<file path="src/rtl/sl_transmitter_pkg.sv">
// Shared types, config field layout and helpers for the serial-line transmitter.
package sl_pkg;

  localparam int DATA_W = 32;
  localparam int CFG_W  = 16;

  localparam int CFG_INV_BIT  = 0;
  localparam int CFG_LEN_LSB  = 1;
  localparam int CFG_LEN_W    = 6;
  localparam int CFG_FREQ_LSB = 7;
  localparam int CFG_FREQ_W   = 2;

  localparam logic [CFG_W-1:0] CFG_USED_MASK = 16'h01FF;
  localparam logic [CFG_W-1:0] CFG_RESET     = 16'h0110;

  typedef enum logic [3:0] {
    ST_IDLE      = 4'd0,
    ST_BIT_PRE   = 4'd1,
    ST_BIT_LOW   = 4'd2,
    ST_BIT_POST  = 4'd3,
    ST_PAR_PRE   = 4'd4,
    ST_PAR       = 4'd5,
    ST_PAR_POST  = 4'd6,
    ST_STOP      = 4'd7,
    ST_STOP_POST = 4'd8
  } sl_state_e;

  function automatic logic [6:0] sl_period(input logic [CFG_FREQ_W-1:0] freq_sel);
    logic [6:0] p;
    case (freq_sel)
      2'b00:   p = 7'd8;
      2'b01:   p = 7'd16;
      2'b10:   p = 7'd32;
      2'b11:   p = 7'd64;
      default: p = 7'd8;
    endcase
    return p;
  endfunction

  function automatic logic sl_len_ok(input logic [CFG_LEN_W-1:0] len);
    return (len[0] == 1'b0) && (len >= 6'd8) && (len <= 6'd32);
  endfunction

  function automatic logic [DATA_W-1:0] sl_len_mask(input logic [CFG_LEN_W-1:0] len);
    logic [DATA_W:0] m;
    m = (33'd1 << len) - 33'd1;
    return m[DATA_W-1:0];
  endfunction

endpackage

</file>
<file path="src/rtl/sl_transmitter_if.sv">
// Word handshake between a data source and the serial-line transmitter.
interface sl_transmitter_if;
  import sl_pkg::*;

  logic [DATA_W-1:0] data_w;
  logic              data_valid;
  logic              tx_ready;
  logic              word_sent;

  modport master (output data_w, output data_valid, input tx_ready, input word_sent);
  modport slave  (input data_w, input data_valid, output tx_ready, output word_sent);
endinterface

</file>
<file path="src/rtl/sl_transmitter_phase_timer.sv">
// Loadable phase down-counter; done is high while the count sits at zero.
module sl_phase_timer (
  input  logic       clk,
  input  logic       rst,
  input  logic       load_i,
  input  logic [5:0] load_val_i,
  output logic       done_o
);

  logic [5:0] cnt_q;
  logic [5:0] cnt_d;

  // Next count: reload, else count down and park at zero.
  always_comb begin
    cnt_d = cnt_q;
    if (load_i) begin
      cnt_d = load_val_i;
    end else if (cnt_q != 6'd0) begin
      cnt_d = cnt_q - 6'd1;
    end else begin
      cnt_d = cnt_q;
    end
  end

  // Count register.
  always_ff @(posedge clk) begin
    if (rst) begin
      cnt_q <= 6'd0;
    end else begin
      cnt_q <= cnt_d;
    end
  end

  assign done_o = (cnt_q == 6'd0);

endmodule

</file>
<file path="src/rtl/sl_transmitter.sv">
// Serial-line transmitter: config register, per-frame shadow copy and the
// frame FSM that drives the active-low zeroes/ones line pair.
module sl_transmitter
  import sl_pkg::*;
(
  input  logic                clk,
  input  logic                rst,
  input  logic                wr_enable,
  input  logic [CFG_W-1:0]    wr_config_w,
  output logic [CFG_W-1:0]    r_config_w,
  sl_transmitter_if.slave     tx,
  output logic                serial_line_zeroes,
  output logic                serial_line_ones,
  output logic [CFG_W-1:0]    status_w
);

  logic [CFG_W-1:0]     cfg_q, cfg_d;
  logic                 cfg_err_q, cfg_err_d;

  sl_state_e            state_q;
  logic                 zeroes_q, ones_q;
  logic                 tx_ready_q, word_sent_q;
  logic [DATA_W-1:0]    shift_q;
  logic [CFG_LEN_W-1:0] bit_cnt_q;
  logic [5:0]           per_m1_q;
  logic                 par_z_q, par_o_q;

  logic                 accept_s;
  logic [CFG_LEN_W-1:0] cfg_len_s;
  logic                 cfg_inv_s;
  logic [6:0]           cfg_per_s;
  logic [5:0]           cfg_per_m1_s;
  logic [DATA_W-1:0]    mask_s;
  logic                 tmr_load_s, tmr_done_s;
  logic [5:0]           tmr_val_s;

  assign accept_s     = tx.data_valid & tx_ready_q;
  assign cfg_len_s    = cfg_q[CFG_LEN_LSB +: CFG_LEN_W];
  assign cfg_inv_s    = cfg_q[CFG_INV_BIT];
  assign cfg_per_s    = sl_period(cfg_q[CFG_FREQ_LSB +: CFG_FREQ_W]);
  assign cfg_per_m1_s = 6'(cfg_per_s - 7'd1);
  assign mask_s       = sl_len_mask(cfg_len_s);

  // Config write: legal lengths update the register, anything else only flags.
  always_comb begin
    cfg_d     = cfg_q;
    cfg_err_d = cfg_err_q;
    if (wr_enable) begin
      if (sl_len_ok(wr_config_w[CFG_LEN_LSB +: CFG_LEN_W])) begin
        cfg_d     = wr_config_w & CFG_USED_MASK;
        cfg_err_d = 1'b0;
      end else begin
        cfg_err_d = 1'b1;
      end
    end else begin
      cfg_d     = cfg_q;
      cfg_err_d = cfg_err_q;
    end
  end

  // Config and sticky error registers.
  always_ff @(posedge clk) begin
    if (rst) begin
      cfg_q     <= CFG_RESET;
      cfg_err_q <= 1'b0;
    end else begin
      cfg_q     <= cfg_d;
      cfg_err_q <= cfg_err_d;
    end
  end

  // Timer reload value is the duration of the state being entered (H = T/2).
  always_comb begin
    tmr_load_s = 1'b0;
    tmr_val_s  = 6'd0;
    case (state_q)
      ST_IDLE: begin
        tmr_load_s = accept_s;
        tmr_val_s  = cfg_per_m1_s >> 1;
      end
      ST_BIT_PRE, ST_PAR_PRE, ST_PAR, ST_PAR_POST: begin
        tmr_load_s = tmr_done_s;
        tmr_val_s  = per_m1_q;
      end
      ST_BIT_LOW, ST_BIT_POST, ST_STOP: begin
        tmr_load_s = tmr_done_s;
        tmr_val_s  = per_m1_q >> 1;
      end
      default: begin
        tmr_load_s = 1'b0;
        tmr_val_s  = 6'd0;
      end
    endcase
  end

  sl_phase_timer u_timer (
    .clk        (clk),
    .rst        (rst),
    .load_i     (tmr_load_s),
    .load_val_i (tmr_val_s),
    .done_o     (tmr_done_s)
  );

  // Frame FSM; line levels are registered together with the state they belong to.
  always_ff @(posedge clk) begin
    if (rst) begin
      state_q     <= ST_IDLE;
      zeroes_q    <= 1'b1;
      ones_q      <= 1'b1;
      tx_ready_q  <= 1'b1;
      word_sent_q <= 1'b0;
      shift_q     <= '0;
      bit_cnt_q   <= 6'd0;
      per_m1_q    <= 6'd0;
      par_z_q     <= 1'b1;
      par_o_q     <= 1'b1;
    end else begin
      word_sent_q <= 1'b0;
      case (state_q)
        ST_IDLE: begin
          if (accept_s) begin
            shift_q    <= tx.data_w;
            bit_cnt_q  <= cfg_len_s;
            per_m1_q   <= cfg_per_m1_s;
            // p0 counts zero bits (inverted), p1 counts one bits, both over length bits only.
            par_z_q    <= ~(^(~tx.data_w & mask_s)) ^ cfg_inv_s;
            par_o_q    <= (^(tx.data_w & mask_s)) ^ cfg_inv_s;
            tx_ready_q <= 1'b0;
            state_q    <= ST_BIT_PRE;
          end else begin
            state_q <= ST_IDLE;
          end
        end
        ST_BIT_PRE: begin
          if (tmr_done_s) begin
            zeroes_q <= shift_q[0];
            ones_q   <= ~shift_q[0];
            state_q  <= ST_BIT_LOW;
          end else begin
            state_q <= ST_BIT_PRE;
          end
        end
        ST_BIT_LOW: begin
          if (tmr_done_s) begin
            zeroes_q <= 1'b1;
            ones_q   <= 1'b1;
            state_q  <= ST_BIT_POST;
          end else begin
            state_q <= ST_BIT_LOW;
          end
        end
        ST_BIT_POST: begin
          if (tmr_done_s) begin
            if (bit_cnt_q == 6'd1) begin
              state_q <= ST_PAR_PRE;
            end else begin
              shift_q   <= shift_q >> 1;
              bit_cnt_q <= bit_cnt_q - 6'd1;
              state_q   <= ST_BIT_PRE;
            end
          end else begin
            state_q <= ST_BIT_POST;
          end
        end
        ST_PAR_PRE: begin
          if (tmr_done_s) begin
            zeroes_q <= par_z_q;
            ones_q   <= par_o_q;
            state_q  <= ST_PAR;
          end else begin
            state_q <= ST_PAR_PRE;
          end
        end
        ST_PAR: begin
          if (tmr_done_s) begin
            zeroes_q <= 1'b1;
            ones_q   <= 1'b1;
            state_q  <= ST_PAR_POST;
          end else begin
            state_q <= ST_PAR;
          end
        end
        ST_PAR_POST: begin
          if (tmr_done_s) begin
            zeroes_q <= 1'b0;
            ones_q   <= 1'b0;
            state_q  <= ST_STOP;
          end else begin
            state_q <= ST_PAR_POST;
          end
        end
        ST_STOP: begin
          if (tmr_done_s) begin
            zeroes_q <= 1'b1;
            ones_q   <= 1'b1;
            state_q  <= ST_STOP_POST;
          end else begin
            state_q <= ST_STOP;
          end
        end
        ST_STOP_POST: begin
          if (tmr_done_s) begin
            word_sent_q <= 1'b1;
            tx_ready_q  <= 1'b1;
            state_q     <= ST_IDLE;
          end else begin
            state_q <= ST_STOP_POST;
          end
        end
        default: begin
          zeroes_q   <= 1'b1;
          ones_q     <= 1'b1;
          tx_ready_q <= 1'b1;
          state_q    <= ST_IDLE;
        end
      endcase
    end
  end

  assign serial_line_zeroes = zeroes_q;
  assign serial_line_ones   = ones_q;
  assign tx.tx_ready        = tx_ready_q;
  assign tx.word_sent       = word_sent_q;
  assign r_config_w         = cfg_q;
  assign status_w           = {14'd0, cfg_err_q, ~tx_ready_q};

endmodule

</file>
<file path="src/flat_wrapper.sv">
// flat-port wrapper written by rule: the top's interface ports become plain ports
module sl_transmitter_flat import sl_pkg::*;
  (clk, rst, wr_enable, wr_config_w, r_config_w, serial_line_zeroes, serial_line_ones, status_w, tx_data_w, tx_data_valid, tx_tx_ready, tx_word_sent);
  sl_transmitter_if tx_i ();
  input  logic clk;
  input  logic rst;
  input  logic wr_enable;
  input  logic [CFG_W-1:0] wr_config_w;
  output logic [CFG_W-1:0] r_config_w;
  output logic serial_line_zeroes;
  output logic serial_line_ones;
  output logic [CFG_W-1:0] status_w;
  input wire logic [$bits(tx_i.data_w)-1:0] tx_data_w;
  input wire logic [$bits(tx_i.data_valid)-1:0] tx_data_valid;
  output wire logic [$bits(tx_i.tx_ready)-1:0] tx_tx_ready;
  output wire logic [$bits(tx_i.word_sent)-1:0] tx_word_sent;
  assign tx_i.data_w = tx_data_w;
  assign tx_i.data_valid = tx_data_valid;
  assign tx_tx_ready = tx_i.tx_ready;
  assign tx_word_sent = tx_i.word_sent;
  sl_transmitter u_core (.clk(clk), .rst(rst), .wr_enable(wr_enable), .wr_config_w(wr_config_w), .r_config_w(r_config_w), .tx(tx_i), .serial_line_zeroes(serial_line_zeroes), .serial_line_ones(serial_line_ones), .status_w(status_w));
endmodule
</file>
<file path="config.mk">
export PLATFORM = ihp-sg13g2
export DESIGN_NAME = sl_transmitter_flat
export DESIGN_NICKNAME = d
export VERILOG_FILES = /design/src/rtl/sl_transmitter_pkg.sv /design/src/rtl/sl_transmitter_if.sv /design/src/rtl/sl_transmitter_phase_timer.sv /design/src/rtl/sl_transmitter.sv /design/src/flat_wrapper.sv
export SDC_FILE = /design/constraint.sdc
export NUM_CORES = 1
export LEC_CHECK = 0
export BUFFER_PORTS_ARGS = -buffer_cell sg13g2_buf_4
export CAP_MARGIN = 10
export CORE_ASPECT_RATIO = 0.9
export CORE_MARGIN = 35
export CORE_UTILIZATION = 47
export CTS_BUF_LIST = sg13g2_buf_2
export DETAILED_ROUTE_END_ITERATION = 8
export PLACE_DENSITY = 0.65
export SLEW_MARGIN = 25
export SYNTH_ARGS = -nofsm -noshare
export SYNTH_HDL_FRONTEND = slang
export SYNTH_SLANG_ARGS = --single-unit
export TNS_END_PERCENT = 5
</file>
<file path="constraint.sdc">
create_clock -name clk -period 2.7 [get_ports clk]
set_input_delay 0.135 -clock clk [delete_from_list [all_inputs] [get_ports clk]]
set_output_delay 0.135 -clock clk [all_outputs]
set_load 0.02 [all_outputs]
</file>
==> results of run 1 <==
[cell type report]
class	instances	area, sq um	area share (%)
clock buffer	17	154.2	1.465
clock inverter	12	65.32	0.6205
inverter	25	137.9	1.310
multi-input combinational	494	4794	45.54
sequential	68	3331	31.64
tie	89	645.9	6.136
timing repair buffer	121	1399	13.29
[registers in the layout (all words and copies together), names as in the netlist]
signal,flops
u_core.serial_line_ones,1
u_core.serial_line_zeroes,1
u_core.r_config_w,9
u_core.per_m1_q,4
u_core.u_timer.cnt_q,6
u_core.tx.tx_ready,1
u_core.tx.word_sent,1
u_core.state_q,4
u_core.bit_cnt_q,6
u_core.par_o_q,1
u_core.shift_q,32
u_core.cfg_err_q,1
u_core.par_z_q,1
[power by group]
group          switching [uW]  total [uW]  internal, uW
Sequential               68.9        1630          1560
Combinational             523         862           338
Clock                     270         407           136
[cells by family after synthesis]
group,after synthesis,share of synthesized area [%]
other cells,2,0.1620
flops,68,37.19
compound gates,178,18.89
mux,7,1.418
buf+inv,94,9.135
xor+xnor,47,7.616
simple gates,262,25.58
[tightest hold or removal path: cells and delay by family]
kind	cells	cell delay, ns
AO/OA/AOI/OAI	2	0.11
buffers and inverters	1	0.06
AND/OR/NAND/NOR	2	0.07
[final timing paths]
check,startpoint,end,cells after the start
max,u_core.r_config_w[6]$_SDFFE_PP0P_,u_core.par_o_q$_SDFFE_PP1P_,11
min reg2reg,u_core.shift_q[28]$_SDFFE_PP0P_,u_core.shift_q[28]$_SDFFE_PP0P_,2
min,tx_data_w[7],u_core.shift_q[7]$_SDFFE_PP0P_,5
max reg2reg,u_core.r_config_w[6]$_SDFFE_PP0P_,u_core.par_o_q$_SDFFE_PP1P_,11
[layout by cell type (no fill, tap or decap), types with 21 or more instances in the layout]
cell type,count
sg13g2_nand2_1,83
sg13g2_inv_1,36
sg13g2_o21ai_1,37
sg13g2_tielo,21
sg13g2_a21oi_1,117
sg13g2_xnor2_1,41
sg13g2_nor2_1,65
sg13g2_dfrbpq_1,68
sg13g2_buf_1,51
sg13g2_buf_4,59
sg13g2_tiehi,68
[metrics by stage]
stage / cells / power, uW / utilization, % / cell area [sq um]
6_report: 826 / 2902 / 58.03 / 10530
4_1_cts: 826 / 2910 / 58.03 / 10530
2_1_floorplan: 745 / 2295 / - / 9589
3_3_place_gp: 787 / 2479 / 55.92 / 10140
5_1_grt: 826 / 3067 / 58.03 / 10530
3_5_place_dp: 787 / 2503 / 55.92 / 10140
[timing repair]
action | CTS | global route
resized for setup | 0 | 0
endpoints found under the hold margin | 13 | 0
hold buffers | 10 | 0
[per-layer routing]
| layer | part of all wire (%) | up-vias |
|---|---|---|
| Metal1 | - | 2476 |
| Metal2 | 50 | 2149 |
| Metal3 | 47 | 87 |
| Metal4 | 2.6 | 0 |
| Metal5 | 0 | - |
==> impl_results.rst, run 1 <==
.. list-table::
   :header-rows: 1

   * - Metric
     - Value
   * - Result of the run
     - finished, violations left
   * - Failing checks
     - fanout limit
   * - Number of buffers inserted during clock tree synthesis
     - 17
   * - Area overhead of the layout relative to synthesis
     - 17.52%
   * - Total buffers and inverters traversed by the critical path
     - 2
   * - Die area
     - 0.04331 sq mm
   * - Setup slack, reg-to-reg
     - 0.76 ns
   * - Wire length on Metal3
     - 9.678 mm
   * - Root buffer selected by CTS
     - sg13g2_buf_2
   * - WP data required
     - 2.90 ns
   * - Cell with the most instances after synthesis
     - sg13g2_a21oi_1
   * - Number of H-tree branching levels
     - 4
   * - Metal2 layer usage reported by global route
     - 14.47%
   * - GR peak layer
     - Metal2
   * - Final hold slack
     - 0.05741 ns
   * - Final weighted congestion in routability-driven placement
     - 0.5312
   * - Pleak
     - 0.5217 uW
   * - Top cells by count, synth
     - 117 x sg13g2_a21oi_1, 83 x sg13g2_nand2_1, 68 x sg13g2_dfrbpq_1
   * - Global-route Metal4 utilization
     - 0.09139%
   * - Die Ht
     - 201.0 um
   * - Crit path arrival time
     - 2.14 ns
   * - Layout cell share with drive strength beyond 1
     - 12.47%
   * - Flip-flop and latch count after synthesis
     - 68
   * - Max Cap Viol
     - 0
   * - Port Buffers
     - 59
   * - Leading post-synthesis cells by cell area
     - sg13g2_dfrbpq_1 37%, sg13g2_a21oi_1 12%, sg13g2_nand2_1 6.7%
   * - Worst hold-check path type
     - in2reg
   * - First-pass GRT wire length
     - 30.96 mm
   * - Fraction of post-synthesis cell area in the top cell type by area
     - 37.19%
   * - Setup slack after placement
     - 0.8096 ns
   * - WL Metal2
     - 10.27 mm
   * - Clock input transition at the sequential cells of the worst setup and hold paths
     - 0.08 ns
   * - Worst Tran Pin Value
     - 0.4982 ns
   * - Post-DR vias/cell
     - 5.705
   * - Global route total overflow
     - 0
   * - Syn avg cell area
     - 13.61 sq um
   * - Total track usage
     - 6.261%
   * - Synth area leader
     - sg13g2_dfrbpq_1
   * - Final WS setup
     - 0.7628 ns
   * - Insertion delay to the later sink of the worst-skew pair
     - 0.34 ns
   * - Area of the mapped netlist
     - 0.008958 sq mm
   * - Diodes inserted
     - 0
   * - CTS tree
     - built
   * - Maximum fanout along the worst path
     - 8
   * - Cell type with the highest occurrence count on the critical path
     - sg13g2_xnor2_1
   * - Distinct cell type count of the synthesized netlist
     - 37
   * - Buffer count from post-CTS setup fixing
     - 0
   * - Highest cell delay on the worst timing path
     - 0.28 ns
   * - Leading register cell type out of synthesis
     - sg13g2_dfrbpq_1
   * - Crit path capture type
     - flip-flop
   * - Number of nets with antenna violations after detailed routing
     - 0
   * - Detailed-router iteration count before antenna repair
     - 4
   * - Final Critical Period
     - 1.937 ns
   * - CORE AREA
     - 0.01814 sq mm
   * - Net total in the final layout
     - 868
   * - Routed len/inst
     - 24.80 um
   * - Top delay family on crit path
     - XOR/XNOR gates
   * - Number of sinks handled by clock tree synthesis
     - 68
   * - Std-Cell Rows
     - 33
   * - Classification of the worst setup path
     - reg2reg
   * - Pin count of the biggest net entering global routing
     - 17
   * - Final WL
     - 20.48 mm
   * - Starting utilization of the core area
     - 49.37%
   * - I/O pin count
     - 88
   * - Fmax
     - 516.2 MHz
   * - Antenna violations before repair
     - 0
   * - Rel. slew slack
     - 80.13%
   * - Total negative slack for setup checks
     - 0 ns
   * - Cell type of the slowest stage on the worst timing path
     - sg13g2_dfrbpq_1
   * - Vias in the first global route
     - 4,753
   * - Syn Inst Count
     - 658
   * - Pins Over Slew Limit
     - 0
   * - Layout Skew
     - 0.01758 ns
   * - Floorplan die width
     - 215.5 um
   * - Half-perimeter wire length of the detailed placement result
     - 16.53 mm
   * - Metal4 wire len
     - 531 um
   * - Setup repair after global routing missed its margin
     - false
   * - Overall via count from detail_route
     - 4,712
   * - Max-fanout violation count
     - 1
   * - GRT Metal3 Usage
     - 10.84%
   * - Clock Tree Buf Depth
     - 2
   * - Startpoint type of the worst setup path
     - flip-flop
   * - Ratio of final minimum period to clock period
     - 71.75%
   * - Share of the yosys chip area belonging to registers
     - 37.19%
   * - Cell Pwr Density
     - 275.6 mW/mm^2
   * - Detailed Route Iter0 Violations
     - 183
   * - Final Hold Fails
     - 0
   * - CP Cell Sequence
     - buf_1 > nand2b_1 > buf_1 > or3_1 > nand3_1 > a21oi_1 > xnor2_1 > xnor2_1 > xnor2_1 > xnor2_1 > a22oi_1
   * - Filler instances
     - 1,033
   * - Number of tap instances
     - 0
   * - Warning count from the yosys run
     - 1
   * - Final setup violation count
     - 0
   * - VDD IR-drop max
     - 3.915 mV
   * - Number of DRC violations after detailed routing
     - 0
Note: power is estimated with default switching activity, not from simulation.
==> inputs of run 2 (changes only) <==
- PLACE_DENSITY: 0.65 -> 0.67
- clock period: 2.7 -> 1.6 ns (I/O delays scaled with it)
==> impl_results.rst, run 2 (same netlist as run 1, synthesis figures left out) <==
.. list-table::
   :header-rows: 1

   * - Metric
     - Value
   * - Diodes inserted
     - 0 (unchanged)
   * - Cell Pwr Density
     - 443.9 mW/mm^2 (was 275.6 mW/mm^2)
   * - CORE AREA
     - 0.01814 sq mm (unchanged)
   * - Area overhead of the layout relative to synthesis
     - 27.53% (was 17.52%)
   * - Crit path from
     - u_core.r_config_w[3]$_SDFFE_PP0P_ (was u_core.r_config_w[6]$_SDFFE_PP0P_)
   * - Layout Skew
     - 0.01628 ns (was 0.01758 ns)
   * - Layout cell share with drive strength beyond 1
     - 15.92% (was 12.47%)
   * - Die area
     - 0.04331 sq mm (unchanged)
   * - Detailed-router iteration count before antenna repair
     - 4 (unchanged)
   * - Worst flop-to-flop path startpoint
     - u_core.r_config_w[3]$_SDFFE_PP0P_ (was u_core.r_config_w[6]$_SDFFE_PP0P_)
   * - I/O pin count
     - 88 (unchanged)
   * - Routed len/inst
     - 23.77 um (was 24.80 um)
   * - Clock group share of total power
     - 13.1% (was 14.0%)
   * - Final Critical Period
     - 1.626 ns (was 1.937 ns)
   * - Proportion of total power due to net switching
     - 29.08% (was 29.73%)
   * - Worst Tran Pin Value
     - 0.2976 ns (was 0.4982 ns)
   * - Root buffer selected by CTS
     - sg13g2_buf_2 (unchanged)
   * - Capture point of the worst path
     - u_core.par_o_q$_SDFFE_PP1P_ (unchanged)
   * - Number of buffers inserted during clock tree synthesis
     - 17 (unchanged)
   * - Crit path arrival time
     - 1.82 ns (was 2.14 ns)
   * - Pin count of the biggest net entering global routing
     - 17 (unchanged)
   * - Half-perimeter wire length of the detailed placement result
     - 17.16 mm (was 16.53 mm)
   * - Number of nets with antenna violations after detailed routing
     - 0 (unchanged)
   * - Stages on the worst setup path
     - 10 (was 11)
   * - Most common library cell in the layout ignoring fill and taps
     - sg13g2_a21oi_1 (unchanged)
   * - Number of sinks handled by clock tree synthesis
     - 68 (unchanged)
   * - Startpoint type of the worst setup path
     - flip-flop (unchanged)
   * - Total instance count after detailed placement
     - 821 (was 787)
   * - Antenna violations before repair
     - 0 (unchanged)
   * - Number of DRC violations after detailed routing
     - 0 (unchanged)
   * - Placed inst area
     - 0.01053 sq mm (was 0.01014 sq mm)
   * - Final weighted congestion in routability-driven placement
     - 0.5337 (was 0.5312)
   * - Final Hold Fails
     - 0 (unchanged)
   * - Cell-internal power
     - 3596 uW (was 2039 uW)
   * - Max Cap Viol
     - 0 (unchanged)
   * - Clock Tree Buf Depth
     - 2 (unchanged)
   * - Clock input transition at the sequential cells of the worst setup and hold paths
     - 0.07 ns (was 0.08 ns)
   * - Starting utilization of the core area
     - 49.37% (unchanged)
   * - Setup repair after global routing missed its margin
     - true (was false)
   * - Pins Over Slew Limit
     - 0 (unchanged)
   * - Insertion delay to the later sink of the worst-skew pair
     - 0.33 ns (was 0.34 ns)
   * - CP Cell Sequence
     - buf_2 > or2_1 > nor3_2 > a21oi_1 > xnor2_1 > xnor2_1 > xnor2_1 > xnor2_1 > xnor2_1 > a22oi_1 (was buf_1 > nand2b_1 > buf_1 > or3_1 > nand3_1 > a21oi_1 > xnor2_1 > xnor2_1 > xnor2_1 > xnor2_1 > a22oi_1)
   * - Maximum fanout along the worst path
     - 7 (was 8)
   * - Setup slack after placement
     - -0.07239 ns (was 0.8096 ns)
   * - Max-fanout violation count
     - 1 (unchanged)
   * - Number of H-tree branching levels
     - 4 (unchanged)
   * - Sequential fraction of design power
     - 54.6% (was 56.3%)
   * - Failing checks
     - fanout limit, setup timing (was fanout limit)
   * - Result of the run
     - finished, violations left (unchanged)
   * - Die Ht
     - 201.0 um (unchanged)
   * - VDD IR-drop max
     - 5.855 mV (was 3.915 mV)
   * - Std-Cell Rows
     - 33 (unchanged)
   * - Fmax
     - 614.9 MHz (was 516.2 MHz)
   * - Crit path capture type
     - flip-flop (unchanged)
   * - Worst r2r dst
     - u_core.par_o_q$_SDFFE_PP1P_ (unchanged)
   * - Number of tap instances
     - 0 (unchanged)
   * - Ratio of final minimum period to clock period
     - 101.6% (was 71.75%)
   * - Rel. slew slack
     - 88.13% (was 80.13%)
   * - Post-DR vias/cell
     - 5.442 (was 5.705)
   * - Final setup violation count
     - 2 (was 0)
   * - Sw power
     - 1475 uW (was 862.5 uW)
   * - Cell type with the highest occurrence count on the critical path
     - sg13g2_xnor2_1 (unchanged)
   * - Net total in the final layout
     - 934 (was 868)
   * - Overall via count from detail_route
     - 4,854 (was 4,712)
   * - Setup slack, reg-to-reg
     - -0.03 ns (was 0.76 ns)
   * - Classification of the worst setup path
     - reg2reg (unchanged)
   * - Final WL
     - 21.20 mm (was 20.48 mm)
   * - Pleak
     - 0.4806 uW (was 0.5217 uW)
   * - Detailed Route Iter0 Violations
     - 198 (was 183)
   * - Cell type of the slowest stage on the worst timing path
     - sg13g2_dfrbpq_2 (was sg13g2_dfrbpq_1)
   * - Total track usage
     - 6.378% (was 6.261%)
   * - Vias in the first global route
     - 4,966 (was 4,753)
   * - Logic gate share of total power
     - 32.3% (was 29.7%)
   * - Final WS setup
     - -0.02622 ns (was 0.7628 ns)
   * - Worst reg-to-reg path cell count
     - 10 (was 11)
   * - CTS tree
     - built (unchanged)
   * - Global route total overflow
     - 0 (unchanged)
   * - WP data required
     - 1.79 ns (was 2.90 ns)
   * - Filler instances
     - 976 (was 1,033)
   * - Total buffers and inverters traversed by the critical path
     - 1 (was 2)
   * - Most frequent cells in the layout
     - 111 x sg13g2_a21oi_1, 82 x sg13g2_nand2_1, 75 x sg13g2_buf_1, 68 x sg13g2_tiehi, 64 x sg13g2_nor2_1 (was 117 x sg13g2_a21oi_1, 83 x sg13g2_nand2_1, 68 x sg13g2_dfrbpq_1, 68 x sg13g2_tiehi, 65 x sg13g2_nor2_1)
   * - Top delay family on crit path
     - XOR/XNOR gates (unchanged)
   * - Area taken by multi-input logic gates
     - 0.004848 sq mm (was 0.004794 sq mm)
   * - Sequential cell area
     - 0.003342 sq mm (was 0.003331 sq mm)
   * - Highest cell delay on the worst timing path
     - 0.23 ns (was 0.28 ns)
   * - Fin cells
     - 892 (was 826)
   * - Post-route cell area
     - 0.01142 sq mm (was 0.01053 sq mm)
   * - Floorplan die width
     - 215.5 um (unchanged)
   * - Port Buffers
     - 59 (unchanged)
   * - Register ranked first by flip-flop count
     - u_core.shift_q (unchanged)
   * - Number of flip-flops under the largest register name
     - 32 (unchanged)
   * - Worst hold-check path type
     - in2reg (unchanged)
   * - First-pass GRT wire length
     - 31.82 mm (was 30.96 mm)
-- run 2: changes by cell type in the layout (fill, tap and decap cells not counted), sizes merged --
| cell | previous run | this run |
|---|---|---|
| buf | 128 | 173 |
| dlygate4sd3 | 10 | 31 |
-- run 2: area by class of cell --
| cell class | instances | area share (%) |
|---|---|---|
| multi-input combinational | 494 | 42.44 |
| sequential | 68 | 29.26 |
| timing repair buffer | 187 | 19.52 |
| tie | 89 | 5.654 |
| clock buffer | 17 | 1.350 |
| inverter | 25 | 1.207 |
| clock inverter | 12 | 0.5718 |
-- run 2: metrics by stage --
stage / setup TNS, ns / power (uW) / util (%) / hold slack (ns)
global placement: -0.01207 / 4306 / 57.98 / 0.2489
CTS: -0.03950 / 5057 / 61.84 / 0.00009404
floorplan: 0 / 3873 / - / 0.1858
finish: -0.04122 / 5071 / 62.97 / 0.02120
global route: -0.2784 / 5356 / 62.97 / 0.003369
detailed placement: -0.1273 / 4356 / 58.02 / 0.2496
-- run 2: worst min-delay path by stage --
| stage | from | to | slack, ns | depth (start not counted) |
|---|---|---|---|---|
| 4_1_cts | tx_data_w[28] | u_core.shift_q[28]$_SDFFE_PP0P_ | 0.00009 | 5 |
| 3_5_place_dp | rst | u_core.state_q[3]$_SDFF_PP0_ | 0.25 | 2 |
| 3_3_place_gp | rst | u_core.state_q[0]$_SDFF_PP0_ | 0.25 | 2 |
| 5_1_grt | tx_data_w[27] | u_core.shift_q[27]$_SDFFE_PP0P_ | 0.003 | 5 |
| 2_1_floorplan | wr_config_w[0] | u_core.r_config_w[0]$_SDFFE_PP0P_ | 0.19 | 2 |
| 6_report | tx_data_w[27] | u_core.shift_q[27]$_SDFFE_PP0P_ | 0.02 | 5 |
-- run 2: metal layers --
| metal | track usage (%) | wire length [um] |
|---|---|---|
| Metal5 | 0 | 0 |
| Metal4 | 0 | 601 |
| Metal3 | 11.27 | 10120 |
| Metal2 | 14.55 | 10480 |
-- run 2: tightest hold or removal path: cells and delay by family --
kind | cells | cell delay, ns
AOI/OAI and AO/OA | 2 | 0.10
buffers and inverters | 1 | 0.06
and+or+nand+nor | 2 | 0.06
-- run 2: timing repair --
| action | in CTS | in global routing |
|---|---|---|
| pin swaps | 16 | 13 |
| endpoints found under the hold margin | 23 | 9 |
| setup buffers | 7 | 4 |
| setup endpoints to repair | 2 | 6 |
| resized for setup | 16 | 9 |
| hold buffers | 22 | 9 |
-- run 2: power groups by stage --
stage | clock [uW] | sequential (uW) | combinational (uW)
after floorplan | 0 | 2770 | 1100
after global placement | 0 | 2800 | 1510
after detailed placement | 0 | 2810 | 1550
after CTS | 697 | 2760 | 1600
after global routing | 760 | 2780 | 1820
final | 666 | 2770 | 1640
==> inputs of run 3 (changes only) <==
- ABC_AREA: default -> 1
- CORE_ASPECT_RATIO: 0.9 -> 1.25
==> impl_results.rst, run 3 <==
.. list-table::
   :header-rows: 1

   * - Metric
     - Value
   * - Post-synthesis share of cell area spent on xor and xnor gates
     - 6.158% (was 7.616%)
   * - Final cell utilization of the core
     - 62.79% (was 62.97%)
   * - CORE AREA
     - 0.01887 sq mm (was 0.01814 sq mm)
   * - Ratio of final minimum period to clock period
     - 109.2% (was 101.6%)
   * - Number of sinks handled by clock tree synthesis
     - 68 (unchanged)
   * - Root buffer selected by CTS
     - sg13g2_buf_2 (unchanged)
   * - Syn avg cell area
     - 12.44 sq um (was 13.61 sq um)
   * - Main combinational cell family by area after synthesis
     - simple AND/OR/NAND/NOR gates (unchanged)
   * - Placed inst area
     - 0.01103 sq mm (was 0.01053 sq mm)
   * - I/O pin count
     - 88 (unchanged)
   * - Port Buffers
     - 59 (unchanged)
   * - Worst flop-to-flop path startpoint
     - u_core.r_config_w[1]$_SDFFE_PP0P_ (was u_core.r_config_w[3]$_SDFFE_PP0P_)
   * - Overall via count from detail_route
     - 5,437 (was 4,854)
   * - Most frequent cells in the layout
     - 109 x sg13g2_nand2_1, 100 x sg13g2_a21oi_1, 90 x sg13g2_inv_1, 89 x sg13g2_buf_1, 70 x sg13g2_o21ai_1 (was 111 x sg13g2_a21oi_1, 82 x sg13g2_nand2_1, 75 x sg13g2_buf_1, 68 x sg13g2_tiehi, 64 x sg13g2_nor2_1)
   * - Number of nets with antenna violations after detailed routing
     - 0 (unchanged)
   * - Final Critical Period
     - 1.748 ns (was 1.626 ns)
   * - Worst r2r dst
     - u_core.par_z_q$_SDFFE_PP1P_ (was u_core.par_o_q$_SDFFE_PP1P_)
   * - Crit path arrival time
     - 1.96 ns (was 1.82 ns)
   * - Warning count from the yosys run
     - 1 (unchanged)
   * - CTS tree
     - built (unchanged)
   * - Synth area leader
     - sg13g2_dfrbpq_1 (unchanged)
   * - Final WL
     - 22.04 mm (was 21.20 mm)
   * - Final Hold Fails
     - 0 (unchanged)
   * - Vias in the first global route
     - 5,105 (was 4,966)
   * - Cell with the most instances after synthesis
     - sg13g2_nand2_1 (was sg13g2_a21oi_1)
   * - Area overhead of the layout relative to synthesis
     - 28.87% (was 27.53%)
   * - Cell depth of the worst min-delay path
     - 5 (unchanged)
   * - Share of synthesized area spent on multiplexers
     - 0% (was 1.418%)
   * - Filler instances
     - 1,081 (was 976)
   * - Pleak
     - 0.4950 uW (was 0.4806 uW)
   * - Leading post-synthesis cells by cell area
     - sg13g2_dfrbpq_1 36%, sg13g2_a21oi_1 10%, sg13g2_nand2_1 9.0% (was sg13g2_dfrbpq_1 37%, sg13g2_a21oi_1 12%, sg13g2_nand2_1 6.7%)
   * - Top delay family on crit path
     - simple AND/OR/NAND/NOR gates (was XOR/XNOR gates)
   * - Leading register cell type out of synthesis
     - sg13g2_dfrbpq_1 (unchanged)
   * - WL Metal2
     - 11.99 mm (was 10.48 mm)
   * - Final weighted congestion in routability-driven placement
     - 0.5347 (was 0.5337)
   * - Hold path startpoint
     - tx_data_w[8] (was tx_data_w[27])
   * - Detailed-router iteration count before antenna repair
     - 4 (unchanged)
   * - Worst min-delay path endpoint
     - u_core.shift_q[8]$_SDFFE_PP0P_ (was u_core.shift_q[27]$_SDFFE_PP0P_)
   * - Metal4 wire len
     - 1.141 mm (was 601 um)
   * - Wire length on Metal3
     - 8.903 mm (was 10.12 mm)
   * - Post-route cell area
     - 0.01185 sq mm (was 0.01142 sq mm)
   * - Worst hold-check path type
     - in2reg (unchanged)
   * - CP Cell Sequence
     - buf_8 > nor2_2 > nor2_2 > nand2_2 > inv_4 > nand2_2 > nand2_2 > nor3_2 > buf_2 > nand2_1 > nand2b_1 > nand3_1 > nand2_1 > nand2_2 > nand2_1 > nand2b_2 > nand2_2 > xor2_1 > nand2_2 > nand2_2 (was buf_2 > or2_1 > nor3_2 > a21oi_1 > xnor2_1 > xnor2_1 > xnor2_1 > xnor2_1 > xnor2_1 > a22oi_1)
   * - Complex-gate fraction of the synthesized area
     - 18.81% (was 18.89%)
   * - Number of H-tree branching levels
     - 4 (unchanged)
   * - Distinct cell type count of the synthesized netlist
     - 34 (was 37)
   * - Setup slack after placement
     - -0.1550 ns (was -0.07239 ns)
   * - Diodes inserted
     - 0 (unchanged)
   * - Share of the yosys chip area belonging to registers
     - 36.24% (was 37.19%)
   * - Classification of the worst setup path
     - reg2reg (unchanged)
   * - Floorplan die width
     - 195.1 um (was 215.5 um)
   * - WP data required
     - 1.81 ns (was 1.79 ns)
   * - Cell type of the slowest stage on the worst timing path
     - sg13g2_dfrbpq_2 (unchanged)
   * - Number of flip-flops under the largest register name
     - 32 (unchanged)
   * - Maximum fanout along the worst path
     - 5 (was 7)
   * - Die area
     - 0.04416 sq mm (was 0.04331 sq mm)
   * - Total buffers and inverters traversed by the critical path
     - 3 (was 1)
   * - Final WS setup
     - -0.1475 ns (was -0.02622 ns)
   * - Rel. slew slack
     - 91.63% (was 88.13%)
   * - Clock Tree Buf Depth
     - 2 (unchanged)
   * - Number of buffers inserted during clock tree synthesis
     - 17 (unchanged)
   * - Top cells by count, synth
     - 114 x sg13g2_nand2_1, 105 x sg13g2_a21oi_1, 80 x sg13g2_inv_1 (was 117 x sg13g2_a21oi_1, 83 x sg13g2_nand2_1, 68 x sg13g2_dfrbpq_1)
   * - Die Ht
     - 226.4 um (was 201.0 um)
   * - First-pass GRT wire length
     - 33.28 mm (was 31.82 mm)
   * - Net total in the final layout
     - 1,043 (was 934)
   * - Flip-flop and latch count after synthesis
     - 68 (unchanged)
   * - Worst Tran Pin Value
     - 0.2099 ns (was 0.2976 ns)
   * - Pin count of the biggest net entering global routing
     - 17 (unchanged)
   * - Cell type with the highest occurrence count on the critical path
     - sg13g2_nand2_2 (was sg13g2_xnor2_1)
   * - Post-DR vias/cell
     - 5.432 (was 5.442)
   * - Simple-gate share of the synthesized area
     - 27.71% (was 25.58%)
   * - Max-fanout violation count
     - 1 (unchanged)
   * - Layout Skew
     - 0.02465 ns (was 0.01628 ns)
   * - Insertion delay to the later sink of the worst-skew pair
     - 0.34 ns (was 0.33 ns)
   * - Setup slack, reg-to-reg
     - -0.15 ns (was -0.03 ns)
   * - Total track usage
     - 6.486% (was 6.378%)
   * - Global route total overflow
     - 0 (unchanged)
   * - Number of tap instances
     - 0 (unchanged)
   * - Worst reg-to-reg path cell count
     - 20 (was 10)
   * - Fraction of post-synthesis cell area in the top cell type by area
     - 36.24% (was 37.19%)
   * - Failing checks
     - fanout limit, setup timing (unchanged)
   * - Detailed Route Iter0 Violations
     - 261 (was 198)
   * - Layout cell share with drive strength beyond 1
     - 16.58% (was 15.92%)
   * - Register ranked first by flip-flop count
     - u_core.shift_q (unchanged)
   * - Antenna violations before repair
     - 0 (unchanged)
   * - Std-Cell Rows
     - 40 (was 33)
   * - Routed len/inst
     - 22.02 um (was 23.77 um)
   * - Pins Over Slew Limit
     - 0 (unchanged)
   * - Max Cap Viol
     - 0 (unchanged)
   * - Final setup violation count
     - 2 (unchanged)
   * - Highest cell delay on the worst timing path
     - 0.23 ns (about the same)
   * - Area of the mapped netlist
     - 0.009194 sq mm (was 0.008958 sq mm)
   * - Half-perimeter wire length of the detailed placement result
     - 18.02 mm (was 17.16 mm)
   * - VDD IR-drop max
     - 13.19 mV (was 5.855 mV)
   * - Crit path capture type
     - flip-flop (unchanged)
   * - Setup repair after global routing missed its margin
     - true (unchanged)
   * - Fmax
     - 572.2 MHz (was 614.9 MHz)
   * - Syn Inst Count
     - 739 (was 658)
   * - Most common library cell in the layout ignoring fill and taps
     - sg13g2_nand2_1 (was sg13g2_a21oi_1)
   * - Starting utilization of the core area
     - 48.72% (was 49.37%)
   * - Result of the run
     - finished, violations left (unchanged)
   * - Number of DRC violations after detailed routing
     - 0 (unchanged)
   * - Cell Pwr Density
     - 482.8 mW/mm^2 (was 443.9 mW/mm^2)
   * - Clock input transition at the sequential cells of the worst setup and hold paths
     - 0.06 ns (was 0.07 ns)
   * - Startpoint type of the worst setup path
     - flip-flop (unchanged)
run 3: cell count changes after synthesis, moves of 8 or more:
cell             previous run  this run
sg13g2_or2_1               11         0
sg13g2_nor3_2              13         1
sg13g2_a21oi_1            117       105
sg13g2_nor3_1              20         7
sg13g2_nor2_2               3        11
sg13g2_nand3_1             16        46
sg13g2_nand2_1             83       114
sg13g2_nand2b_1            10        18
sg13g2_nand2_2              3        19
sg13g2_inv_1               24        80
sg13g2_o21ai_1             37        70
run 3: where the power goes:
group / internal [uW] / switching [uW] / total [uW]
Sequential: 2900 / 193 / 3100
Clock: 229 / 429 / 658
Combinational: 827 / 1140 / 1960
run 3: routing by layer:
metal | GRT usage, % | part of all wire (%)
Metal5 | 0 | 0
Metal4 | 0.05871 | 5.2
Metal3 | 9.648 | 40
Metal2 | 17.05 | 54
run 3: how the worst max path moves through the flow:
stage	end	depth (start not counted)	startpoint
2_1_floorplan	u_core.par_z_q$_SDFFE_PP1P_	15	u_core.r_config_w[6]$_SDFFE_PP0P_
3_3_place_gp	u_core.par_o_q$_SDFFE_PP1P_	18	u_core.r_config_w[5]$_SDFFE_PP0P_
3_5_place_dp	u_core.par_o_q$_SDFFE_PP1P_	18	u_core.r_config_w[5]$_SDFFE_PP0P_
4_1_cts	u_core.par_z_q$_SDFFE_PP1P_	20	u_core.r_config_w[1]$_SDFFE_PP0P_
5_1_grt	u_core.par_z_q$_SDFFE_PP1P_	15	u_core.r_config_w[1]$_SDFFE_PP0P_
6_report	u_core.par_z_q$_SDFFE_PP1P_	20	u_core.r_config_w[1]$_SDFFE_PP0P_
run 3: area by class of cell:
| type | count | area [sq um] | share of cell area [%] |
|---|---|---|---|
| repair buffers | 196 | 2201 | 18.58 |
| inverters | 89 | 529.8 | 4.472 |
| tie cells | 89 | 645.9 | 5.452 |
| clock buffers | 17 | 154.2 | 1.302 |
| multi-input cells | 530 | 4904 | 41.39 |
| flip-flops and latches | 68 | 3348 | 28.25 |
| clock inverters | 12 | 65.32 | 0.5513 |
run 3: cell families after synthesis:
logic type | Yosys count
AO/OA/AOI/OAI | 186
buffers and inverters | 139
flip-flops | 68
other | 2
XOR/XNOR | 39
AND/OR/NAND/NOR | 305
run 3: worst reg2reg max path, stage delays in order, from the launching register on:
cell and delay [ns]:
sg13g2_dfrbpq_2 0.23, sg13g2_buf_8 0.09, sg13g2_nor2_2 0.14, sg13g2_nor2_2 0.08, sg13g2_nand2_2 0.05, sg13g2_inv_4 0.03, sg13g2_nand2_2 0.03, sg13g2_nand2_2 0.06
sg13g2_nor3_2 0.11, sg13g2_buf_2 0.12, sg13g2_nand2_1 0.05, sg13g2_nand2b_1 0.07, sg13g2_nand3_1 0.11, sg13g2_nand2_1 0.07, sg13g2_nand2_2 0.05, sg13g2_nand2_1 0.04
sg13g2_nand2b_2 0.05, sg13g2_nand2_2 0.04, sg13g2_xor2_1 0.12, sg13g2_nand2_2 0.06, sg13g2_nand2_2 0.03
run 3: repair_timing:
action | 4_1_cts | 5_1_grt
setup buffers | 1 | 3
endpoints found under the hold margin | 18 | 10
hold buffers | 19 | 9
setup endpoints to repair | 2 | 25
resized for setup | 10 | 21
pin swaps | 5 | 13
run 3: through the flow:
stage | std cells | TNS, ns | power, uW | hold slack, ns
6_report | 1001 | -0.2453 | 5721 | 0.03414
3_5_place_dp | 940 | -0.2517 | 5015 | 0.2579
3_3_place_gp | 940 | -0.1913 | 4955 | 0.2577
5_1_grt | 1001 | -0.5106 | 6083 | 0.001371
4_1_cts | 989 | -0.1505 | 5695 | 0.001254
2_1_floorplan | 826 | 0 | 4375 | 0.1831
